<file path="config.mk">
export PLATFORM = asap7
export DESIGN_NAME = branch_stall_ctrl
export DESIGN_NICKNAME = d
export VERILOG_FILES = /design/src/rtl/branch_stall_ctrl.sv
export SDC_FILE = /design/constraint.sdc
export NUM_CORES = 1
export LEC_CHECK = 0
export BUFFER_PORTS_ARGS = -buffer_cell BUFx2_ASAP7_75t_R
export CORE_MARGIN = 1
export CORE_UTILIZATION = 50
export CORNER = WC
export CTS_CLUSTER_DIAMETER = 20
export DETAILED_ROUTE_END_ITERATION = 6
export MAX_ROUTING_LAYER = M5
export PLACE_DENSITY = 0.8
export REMOVE_ABC_BUFFERS = 1
export SLEW_MARGIN = 20
export SYNTH_ARGS = -nofsm -noshare
export SYNTH_HDL_FRONTEND = slang
export SYNTH_SLANG_ARGS = --single-unit
</file>
<file path="constraint.sdc">
# times in ps, capacitances in fF
create_clock -name Clk -period 795 [get_ports Clk]
set_clock_uncertainty 20 [all_clocks]
set_input_delay 159 -clock Clk [delete_from_list [all_inputs] [get_ports Clk]]
set_output_delay 159 -clock Clk [all_outputs]
set_load 2 [all_outputs]
</file>
<file path="src/rtl/branch_stall_ctrl.sv">
// ---------------------------------------------------------------------------
// branch_stall_ctrl
//
// Control-side driver for the program counter. Decodes the fetched
// instruction, produces the jump enable and the jump target (read from a
// loadable 16-entry target LUT), and sequences the multi-cycle stall window
// that the PC needs for memory operations.
//
// Optional feature macro: BRANCH_FLUSH_EN
//   defined   : a taken branch (Jen & Zero) inserts one FLUSH cycle in which
//               Bubble is high and Jen is held low.
//   undefined : no FLUSH state, Bubble is tied low, a taken branch leaves the
//               controller in IDLE.
//
// Parameters
//   STALL_CYC  cycles StallCtr is held high per memory op (legal 2..15)
//   OP_BZ      opcode (Instr[8:5]) of branch-if-zero
//   OP_LD      opcode of load  (multi-cycle)
//   OP_ST      opcode of store (multi-cycle)
//
// Ports
//   Clk       in   1  clock, all state updates on posedge
//   Reset     in   1  synchronous, active-high
//   Instr     in   9  current instruction; [8:5] opcode, [3:0] LUT index
//   Zero      in   1  ALU zero flag (only used for flush tracking)
//   LutWe     in   1  target LUT write strobe
//   LutAddr   in   4  target LUT write index
//   LutData   in   8  target LUT write data
//   Jen       out  1  jump enable to PC (PC jumps when Jen & Zero)
//   Jump      out  8  jump target = lut[Instr[3:0]]
//   StallCtr  out  1  stall window to PC, high STALL_CYC cycles per mem op
//   Bubble    out  1  downstream must treat the current Instr as a NOP
//   DbgState  out  2  current FSM state (0 IDLE, 1 STALL, 2 RELEASE, 3 FLUSH)
//   DbgCnt    out  4  current stall down-counter
//
// Handshake: there is no valid/ready pair; every input is sampled on each
// rising edge of Clk and the combinational outputs (Jen, Jump) follow Instr
// within the same cycle, while StallCtr/Bubble follow the registered state.
// ---------------------------------------------------------------------------
module branch_stall_ctrl #(
    parameter int unsigned STALL_CYC = 4,
    parameter logic [3:0]  OP_BZ     = 4'hE,
    parameter logic [3:0]  OP_LD     = 4'h8,
    parameter logic [3:0]  OP_ST     = 4'h9
) (
    input  logic       Clk,
    input  logic       Reset,
    input  logic [8:0] Instr,
    input  logic       Zero,
    input  logic       LutWe,
    input  logic [3:0] LutAddr,
    input  logic [7:0] LutData,
    output logic       Jen,
    output logic [7:0] Jump,
    output logic       StallCtr,
    output logic       Bubble,
    output logic [1:0] DbgState,
    output logic [3:0] DbgCnt
);

    typedef enum logic [1:0] {
        S_IDLE    = 2'd0,
        S_STALL   = 2'd1,
        S_RELEASE = 2'd2
`ifdef BRANCH_FLUSH_EN
        ,
        S_FLUSH   = 2'd3
`endif
    } state_t;

    // Counter preload: STALL_CYC-1 down to 0 gives exactly STALL_CYC cycles.
    localparam logic [3:0] STALL_LOAD = 4'(STALL_CYC - 1);

    state_t     state;
    state_t     state_nxt;
    logic [3:0] cnt;
    logic [3:0] cnt_nxt;
    logic [7:0] lut [16];

    logic [3:0] opcode;
    logic [3:0] lut_idx;
    logic       is_mem;
    logic       is_bz;

    assign opcode  = Instr[8:5];
    assign lut_idx = Instr[3:0];
    assign is_mem  = (opcode == OP_LD) || (opcode == OP_ST);
    assign is_bz   = (opcode == OP_BZ);

    // Instr[4] carries no meaning here; Zero is unused when flushing is off.
    logic unused_ok;
    assign unused_ok = &{1'b0, Instr[4], Zero};

    // -----------------------------------------------------------------------
    // State register
    // -----------------------------------------------------------------------
    always_ff @(posedge Clk) begin
        if (Reset) begin
            state <= S_IDLE;
            cnt   <= 4'd0;
        end else begin
            state <= state_nxt;
            cnt   <= cnt_nxt;
        end
    end

    // -----------------------------------------------------------------------
    // Target LUT: synchronous write, combinational read. A write and a read
    // of the same entry in one cycle returns the old contents that cycle.
    // -----------------------------------------------------------------------
    always_ff @(posedge Clk) begin
        if (Reset) begin
            for (int i = 0; i < 16; i++) begin
                lut[i] <= 8'h00;
            end
        end else if (LutWe) begin
            lut[LutAddr] <= LutData;
        end
    end

    // -----------------------------------------------------------------------
    // Next-state logic
    // -----------------------------------------------------------------------
    always_comb begin
        state_nxt = state;
        cnt_nxt   = cnt;
        case (state)
            S_IDLE: begin
                if (is_mem) begin
                    state_nxt = S_STALL;
                    cnt_nxt   = STALL_LOAD;
                end
`ifdef BRANCH_FLUSH_EN
                else if (Jen && Zero) begin
                    state_nxt = S_FLUSH;
                end
`endif
            end
            S_STALL: begin
                if (cnt == 4'd0) begin
                    state_nxt = S_RELEASE;
                end else begin
                    cnt_nxt = cnt - 4'd1;
                end
            end
            // One dead cycle so a mem op still sitting on Instr does not
            // immediately retrigger another stall window.
            S_RELEASE: begin
                state_nxt = S_IDLE;
            end
`ifdef BRANCH_FLUSH_EN
            S_FLUSH: begin
                state_nxt = S_IDLE;
            end
`endif
            default: begin
                state_nxt = S_IDLE;
                cnt_nxt   = 4'd0;
            end
        endcase
    end

    // -----------------------------------------------------------------------
    // Outputs. Branches seen outside IDLE are dropped (Jen low).
    // -----------------------------------------------------------------------
    assign Jen      = is_bz && (state == S_IDLE) && !Reset;
    assign Jump     = Reset ? 8'h00 : lut[lut_idx];
    assign StallCtr = (state == S_STALL);
`ifdef BRANCH_FLUSH_EN
    assign Bubble   = (state == S_FLUSH);
`else
    assign Bubble   = 1'b0;
`endif
    assign DbgState = state;
    assign DbgCnt   = cnt;

endmodule

</file>
==> results of run 1 <==
## worst register-to-register path: cells and delay by family (launching register included)
| kind | cells | stage delay [ps] |
|---|---|---|
| buf+inv | 1 | 45 |
| simple gates | 3 | 123 |
| compound gates | 1 | 58 |
| flops | 1 | 104 |
## worst max-delay path by stage
| stage | start | endpoint | slack [ps] | cells past startpoint |
|---|---|---|---|---|
| CTS | Instr[0] | Jump[0] | 54 | 8 |
| detailed placement | Instr[0] | Jump[0] | 55 | 8 |
| finish | Instr[0] | Jump[4] | 47 | 8 |
| floorplan | Instr[0] | Jump[0] | 251 | 5 |
| global placement | Instr[0] | Jump[0] | 53 | 8 |
| global route | Instr[0] | Jump[4] | 34 | 8 |
## flip-flops by register name (all words and copies together), names as in the netlist
signal,count
DbgCnt,4
DbgState,2
lut,128
## power by group
group,internal [uW],switching [uW]
Sequential,163,2.64
Combinational,19.2,21.9
Clock,98.5,57.0
Total,281,81.5
## placed cells by master (no fill, tap or decap), types with 2 or more instances in the layout
cell / count
INVx4: 2
AO222x2: 7
NOR2x1: 4
AND2x2: 69
AOI211x1: 2
AO21x1: 75
OA21x2: 128
OR3x1: 6
OR2x2: 2
NAND2x1: 4
BUFx6f: 4
DFFHQNx1: 134
BUFx3: 3
BUFx2: 41
OAI22x1: 8
OA211x2: 3
AND3x1: 3
INVx1: 14
BUFx10: 20
OAI21x1: 129
OR4x1: 3
AND4x2: 3
AO22x1: 8
BUFx5: 2
AND4x1: 2
BUFx4f: 9
AO221x1: 9
NAND2x2: 12
## layer usage
| metal | wire length (um) | vias to the layer above | global-route usage, % |
|---|---|---|---|
| M1 | - | 2479 | - |
| M2 | 651 | 3573 | 19.0 |
| M3 | 1020 | 320 | 21.1 |
| M4 | 143 | 43 | 2.17 |
| M5 | 48 | 0 | 2.81 |
| M6 | 0 | 0 | - |
| M7 | 0 | - | - |
## through the flow
| stage | cell area [um^2] | cells | hold slack [ps] | total power, uW |
|---|---|---|---|---|
| 2_1_floorplan | 90.6 | 631 | 63.7 | 199 |
| 3_3_place_gp | 96.9 | 775 | 69.2 | 212 |
| 3_5_place_dp | 97.6 | 781 | 72.9 | 213 |
| 4_1_cts | 103 | 811 | 73.7 | 364 |
| 5_1_grt | 103 | 813 | 72.2 | 372 |
| 6_report | 103 | 813 | 72.4 | 364 |
## cell families (layout without fill, tap and decap cells)
group | Yosys count | count (layout) | synth area share (%)
compound gates | 370 | 370 | 41.9
simple gates | 109 | 109 | 10.8
flops | 134 | 134 | 40.7
buf+inv | 79 | 97 | 6.58
other cells | 1 | 1 | 0.0455
## area by class of cell
cell class | count | area (um^2) | share of cell area (%)
Multi-Input combinational cell | 479 | 50.7 | 49.2
Sequential cell | 134 | 39.1 | 38.0
Clock buffer | 30 | 5.06 | 4.92
Tie cell | 1 | 0.0437 | 0.0425
Tap cell | 102 | 2.97 | 2.89
Timing Repair Buffer | 50 | 4.24 | 4.12
Inverter | 17 | 0.846 | 0.822
==> metrics.txt, run 1 <==
# TYPE chip_impl_metric gauge
chip_impl_metric{name="grt_overflow",unit=""} 0
chip_impl_metric{name="utilization",unit="%"} 54.1
chip_impl_info{name="cp_common_cell",value="BUFx2"} 1
chip_impl_info{name="cts_tree",value="done"} 1
chip_impl_metric{name="dr.first_iter.drc_count",unit=""} 139
chip_impl_metric{name="cts_made_buffers",unit=""} 17
chip_impl_info{name="synth_top_cell_by_area",value="DFFHQNx1"} 1
chip_impl_metric{name="maxCapViolCount",unit=""} 0
chip_impl_metric{name="min_path_cells",unit=""} 1
chip_impl_metric{name="vias",unit=""} 6415
chip_impl_metric{name="layout.nets",unit=""} 725
chip_impl_metric{name="setup_violations",unit=""} 0
chip_impl_metric{name="placeableCoreArea",unit="um^2"} 190
chip_impl_metric{name="maximum_resistive_drop_on_vdd",unit="mV"} 1.49
chip_impl_metric{name="tritoncts_num_sinks",unit=""} 134
chip_impl_metric{name="final.period_utilization",unit="%"} 94.0
chip_impl_metric{name="fill_cells",unit=""} 864
chip_impl_info{name="timing.critical_path.slowest_stage_cell",value="INVx4"} 1
chip_impl_info{name="unrepaired_setup_endpoints_after_global_routing",value="false"} 1
chip_impl_info{name="synth_most_common_cell",value="DFFHQNx1"} 1
chip_impl_metric{name="crit_path_largest_cell_delay",unit="ps"} 69
chip_impl_metric{name="number_of_buffers_inserted_by_port_buffering",unit=""} 38
chip_impl_metric{name="synth_seq_cells",unit=""} 134
chip_impl_info{name="reg2reg_to",value="DbgCnt[2]"} 1
chip_impl_metric{name="placementRows",unit=""} 51
chip_impl_info{name="type_of_element_capturing_the_critical_path",value="output pin"} 1
chip_impl_metric{name="clk_path_buf_depth",unit=""} 2
chip_impl_metric{name="grt_pass1_wl",unit="um"} 2970
chip_impl_info{name="ys_top_cells_by_area",value="DFFHQNx1 41%, OAI21x1 16%, OA21x2 14%"} 1
chip_impl_metric{name="slew_headroom",unit="%"} 27.6
chip_impl_info{name="worstPathCellList",value="BUFx2 > BUFx3 > INVx4 > AO21x1 > AO22x1 > AO221x1 > OAI22x1 > BUFx2"} 1
chip_impl_metric{name="timing.final.max_slew_violations",unit=""} 0
chip_impl_metric{name="cts-htree-levels",unit=""} 4
chip_impl_info{name="yosys-top-cells-count",value="134 x DFFHQNx1, 129 x OAI21x1, 128 x OA21x2, 75 x AO21x1, 69 x AND2x2"} 1
chip_impl_metric{name="share_of_cells_above_drive_strength_1",unit="%"} 43.2
chip_impl_metric{name="synthDistinctLibCells",unit=""} 30
chip_impl_metric{name="cts_setup_buffers",unit=""} 0
chip_impl_metric{name="path_buf_inv",unit=""} 4
chip_impl_metric{name="post_drt_via_cell_ratio",unit=""} 7.89
chip_impl_metric{name="starting_density_of_the_core",unit="%"} 50.5
chip_impl_metric{name="avgSynthCellArea",unit="um^2"} 0.139
chip_impl_metric{name="p_leak",unit="uW"} 1.46
chip_impl_metric{name="grt_usage",unit="%"} 12.2
chip_impl_metric{name="finalWeightedCongestion",unit=""} 0.588
chip_impl_metric{name="total_neg_setup_slack",unit="ps"} 0
chip_impl_info{name="r2r-start",value="DbgState[0]"} 1
chip_impl_metric{name="ys.warnings.count",unit=""} 1
chip_impl_metric{name="depth_of_the_worst_register_to_register_path",unit=""} 5
chip_impl_info{name="outcome",value="complete, no violations"} 1
chip_impl_metric{name="cts_hold_buffers",unit=""} 0
chip_impl_metric{name="grt_start_max_net_pins",unit=""} 65
chip_impl_metric{name="synthesis.instances",unit=""} 693
chip_impl_metric{name="die_area",unit="um^2"} 252
chip_impl_info{name="critical_path.startpoint_type",value="input pin"} 1
chip_impl_metric{name="min_period",unit="ps"} 748
chip_impl_metric{name="routed_wirelength",unit="um"} 1860
chip_impl_info{name="worstHoldStart",value="DbgCnt[3]"} 1
chip_impl_metric{name="insertedDiodeCount",unit=""} 0
chip_impl_metric{name="worstSkewPairLatency",unit="ps"} 123
chip_impl_metric{name="max_clock_freq",unit="MHz"} 1340
chip_impl_metric{name="ctsResizeCount",unit=""} 0
chip_impl_info{name="hold_worst_path_end",value="DbgCnt[3]"} 1
chip_impl_metric{name="first_pass_iters",unit=""} 6
chip_impl_metric{name="post-synth-top-area-fraction",unit="%"} 40.7
chip_impl_metric{name="remaining_drc_errors",unit=""} 0
chip_impl_info{name="critical_path_class",value="input pin to output pin"} 1
chip_impl_metric{name="reg_to_reg_setup_timing_slack",unit="ps"} 419
chip_impl_metric{name="antenna_violating_nets_post_route",unit=""} 0
chip_impl_metric{name="num_io_pins",unit=""} 42
chip_impl_metric{name="seq_area_frac_synth",unit="%"} 40.7
chip_impl_metric{name="clkSlewWorstSetupHoldPaths",unit="ps"} 21
chip_impl_metric{name="post-place-ws",unit="ps"} 55.5
chip_impl_metric{name="place.detailed.hpwl",unit="um"} 1230
chip_impl_metric{name="die-height",unit="um"} 15.9
chip_impl_metric{name="worst-endpoint-required",unit="ps"} 616
chip_impl_metric{name="first_global_vias",unit=""} 5956
chip_impl_metric{name="hold_viol",unit=""} 0
chip_impl_metric{name="asyncSetResetFlopFracSynth",unit="%"} 0
chip_impl_metric{name="die_x",unit="um"} 15.9
chip_impl_metric{name="tightestPinTransition",unit="ps"} 232
chip_impl_info{name="hold_path_class",value="flop to flop"} 1
chip_impl_metric{name="synthToLayoutAreaGrowth",unit="%"} 7.07
chip_impl_metric{name="routed_wire_length_per_instance",unit="um"} 2.29
chip_impl_metric{name="postLayoutSetupSlackWorst",unit="ps"} 47.4
chip_impl_metric{name="worstPathArrival",unit="ps"} 569
chip_impl_metric{name="cellPowerDensity",unit="nW/um^2"} 3540
chip_impl_metric{name="synthesis.area",unit="um^2"} 96.1
chip_impl_info{name="path_delay_family",value="buffers and inverters"} 1
chip_impl_info{name="synth_top_flop_cell",value="DFFHQNx1"} 1
chip_impl_info{name="clock-root-buffer",value="BUFx4"} 1
chip_impl_metric{name="timing.critical_path.fanout_max",unit=""} 64
Note: power is estimated with default switching activity, not from simulation.
==> run 2: changes to the inputs <==
clock period = 970 ps   (was 795 ps; I/O delays follow)
==> metrics.txt, run 2 (synthesis gave the netlist of run 1 again) <==
# TYPE chip_impl_metric gauge
chip_impl_metric{name="cts-htree-levels",unit=""} 4
chip_impl_metric{name="hold_viol",unit=""} 0
chip_impl_info{name="cp_common_cell",value="BUFx2"} 1
chip_impl_metric{name="switching_share",unit="%"} 22.3
chip_impl_metric{name="fill_cells",unit=""} 906
chip_impl_info{name="type_of_element_capturing_the_critical_path",value="output pin"} 1
chip_impl_metric{name="number_of_buffers_inserted_by_port_buffering",unit=""} 38
chip_impl_metric{name="insertedDiodeCount",unit=""} 0
chip_impl_info{name="path_delay_family",value="buffers and inverters"} 1
chip_impl_metric{name="flip_flop_count_of_the_largest_register_after_layout",unit=""} 128
chip_impl_metric{name="antenna_violating_nets_post_route",unit=""} 0
chip_impl_metric{name="first_global_vias",unit=""} 5998
chip_impl_metric{name="worstPathArrival",unit="ps"} 572
chip_impl_info{name="largest_register",value="lut"} 1
chip_impl_metric{name="postLayoutSetupSlackWorst",unit="ps"} 184
chip_impl_metric{name="clk_path_buf_depth",unit=""} 2
chip_impl_metric{name="place.detailed.hpwl",unit="um"} 1200
chip_impl_metric{name="cts_setup_buffers",unit=""} 0
chip_impl_metric{name="cts_hold_buffers",unit=""} 0
chip_impl_metric{name="path_buf_inv",unit=""} 3
chip_impl_info{name="layout.cells.most_common_list",value="134 x DFFHQNx1, 129 x OAI21x1, 128 x OA21x2"} 1
chip_impl_metric{name="placementRows",unit=""} 51
chip_impl_metric{name="max_clock_freq",unit="MHz"} 1270
chip_impl_info{name="timing.critical_path.slowest_stage_cell",value="BUFx2"} 1
chip_impl_metric{name="vias",unit=""} 6407
chip_impl_metric{name="power_frac_comb",unit="%"} 11.8
chip_impl_metric{name="remaining_drc_errors",unit=""} 0
chip_impl_metric{name="ctsResizeCount",unit=""} 0
chip_impl_metric{name="layout.nets",unit=""} 726
chip_impl_metric{name="total_neg_setup_slack",unit="ps"} 0
chip_impl_info{name="critical_path_class",value="input pin to output pin"} 1
chip_impl_metric{name="num_io_pins",unit=""} 42
chip_impl_metric{name="starting_density_of_the_core",unit="%"} 50.5
chip_impl_info{name="outcome",value="complete, no violations"} 1
chip_impl_info{name="unrepaired_setup_endpoints_after_global_routing",value="false"} 1
chip_impl_metric{name="dr.first_iter.drc_count",unit=""} 141
chip_impl_metric{name="post_drt_via_cell_ratio",unit=""} 7.87
chip_impl_info{name="layout_commonest_cell",value="DFFHQNx1"} 1
chip_impl_metric{name="p_leak",unit="uW"} 1.47
chip_impl_metric{name="slew_headroom",unit="%"} 25.0
chip_impl_info{name="clock-root-buffer",value="BUFx4"} 1
chip_impl_metric{name="post-place-ws",unit="ps"} 187
chip_impl_metric{name="finish.instance_area",unit="um^2"} 103
chip_impl_metric{name="postPlaceCellArea",unit="um^2"} 97.0
chip_impl_metric{name="maxCapViolCount",unit=""} 0
chip_impl_metric{name="worstSkewPairLatency",unit="ps"} 121
chip_impl_metric{name="die-height",unit="um"} 15.9
chip_impl_info{name="hold_path_class",value="flop to flop"} 1
chip_impl_metric{name="power.share.sequential",unit="%"} 45.6
chip_impl_metric{name="maximum_resistive_drop_on_vdd",unit="mV"} 1.20
chip_impl_metric{name="min_period",unit="ps"} 786
chip_impl_metric{name="grt_start_max_net_pins",unit=""} 76
chip_impl_metric{name="timing.critical_path.fanout_max",unit=""} 31
chip_impl_metric{name="clkSlewWorstSetupHoldPaths",unit="ps"} 21
chip_impl_metric{name="finalWeightedCongestion",unit=""} 0.600
chip_impl_metric{name="final.period_utilization",unit="%"} 81.0
chip_impl_metric{name="share_of_cells_above_drive_strength_1",unit="%"} 43.3
chip_impl_metric{name="crit_path_largest_cell_delay",unit="ps"} 85
chip_impl_metric{name="grt_pass1_wl",unit="um"} 2910
chip_impl_metric{name="grt_overflow",unit=""} 0
chip_impl_metric{name="synthToLayoutAreaGrowth",unit="%"} 7.57
chip_impl_metric{name="power.net_switching",unit="uW"} 66.6
chip_impl_metric{name="tightestPinTransition",unit="ps"} 240
chip_impl_metric{name="cts_made_buffers",unit=""} 17
chip_impl_metric{name="routed_wire_length_per_instance",unit="um"} 2.23
chip_impl_metric{name="pwr-share-clk",unit="%"} 42.6
chip_impl_metric{name="routed_wirelength",unit="um"} 1820
chip_impl_info{name="critical_path.startpoint_type",value="input pin"} 1
chip_impl_metric{name="grt_usage",unit="%"} 11.8
chip_impl_metric{name="die_x",unit="um"} 15.9
chip_impl_metric{name="timing.final.max_slew_violations",unit=""} 0
chip_impl_info{name="cts_tree",value="done"} 1
chip_impl_metric{name="power.internal",unit="uW"} 231
chip_impl_metric{name="tritoncts_num_sinks",unit=""} 134
chip_impl_metric{name="first_pass_iters",unit=""} 4
chip_impl_metric{name="cellPowerDensity",unit="nW/um^2"} 2890
chip_impl_metric{name="setup_violations",unit=""} 0
chip_impl_metric{name="placeableCoreArea",unit="um^2"} 190
chip_impl_info{name="worstPathCellList",value="BUFx2 > BUFx2 > AND2x2 > AO21x1 > AO22x1 > AO221x1 > OAI22x1 > BUFx2"} 1
chip_impl_metric{name="die_area",unit="um^2"} 252
chip_impl_metric{name="worst-endpoint-required",unit="ps"} 756
[run 2: changes by cell type in the layout (fill, tap and decap cells not counted)]
cell     delta
BUFx16f     +2
BUFx5       -1
BUFx2       +1
BUFx4f      +1
BUFx3       -1
BUFx6f      -1
[run 2: metal layers]
| layer | share of wire, % | routed length, um | vias to the layer above | global-route usage [%] |
|---|---|---|---|---|
| M4 | 6.8 | 124 | 44 | 1.98 |
| M1 | - | - | 2481 | - |
| M3 | 54 | 986 | 280 | 20.4 |
| M7 | 0 | 0 | - | - |
| M6 | 0 | 0 | 0 | - |
| M2 | 36 | 659 | 3602 | 18.8 |
| M5 | 2.5 | 45 | 0 | 2.58 |
[run 2: worst paths after layout]
kind | start | to | slack (ps) | cells after the start
setup reg to reg | DbgState[0] | DbgCnt[2] | 589 | 5
setup / recovery | Instr[0] | Jump[2] | 184 | 8
hold / removal | DbgCnt[3] | DbgCnt[3] | 71 | 1
hold reg to reg | DbgCnt[3] | DbgCnt[3] | 71 | 1
[run 2: cell type report]
| cell class | count | area [um^2] | share of cell area, % |
|---|---|---|---|
| multi-input cells | 479 | 50.7 | 49.0 |
| flip-flops and latches | 134 | 39.1 | 37.8 |
| clock buffers | 30 | 5.06 | 4.89 |
| repair buffers | 51 | 4.72 | 4.57 |
| well taps | 102 | 2.97 | 2.88 |
| inverters | 17 | 0.846 | 0.818 |
| tie cells | 1 | 0.0437 | 0.0423 |
[run 2: power by group through the flow]
| stage | registers (uW) | logic [uW] | clock network, uW |
|---|---|---|---|
| final | 136 | 35.3 | 127 |
| after global routing | 136 | 36.6 | 132 |
| after CTS | 136 | 34.5 | 127 |
| after detailed placement | 140 | 34.4 | 0 |
| after global placement | 140 | 33.9 | 0 |
| after floorplan | 140 | 22.9 | 0 |
[run 2: stage by stage]
stage	power [uW]	instances	util, %	hold WS [ps]
after floorplan	163	631	-	63.7
after global placement	174	774	50.8	69.4
after detailed placement	175	776	50.9	72.4
after CTS	298	806	53.6	73.3
after global routing	305	814	54.3	80.2
final	299	814	54.3	71.1
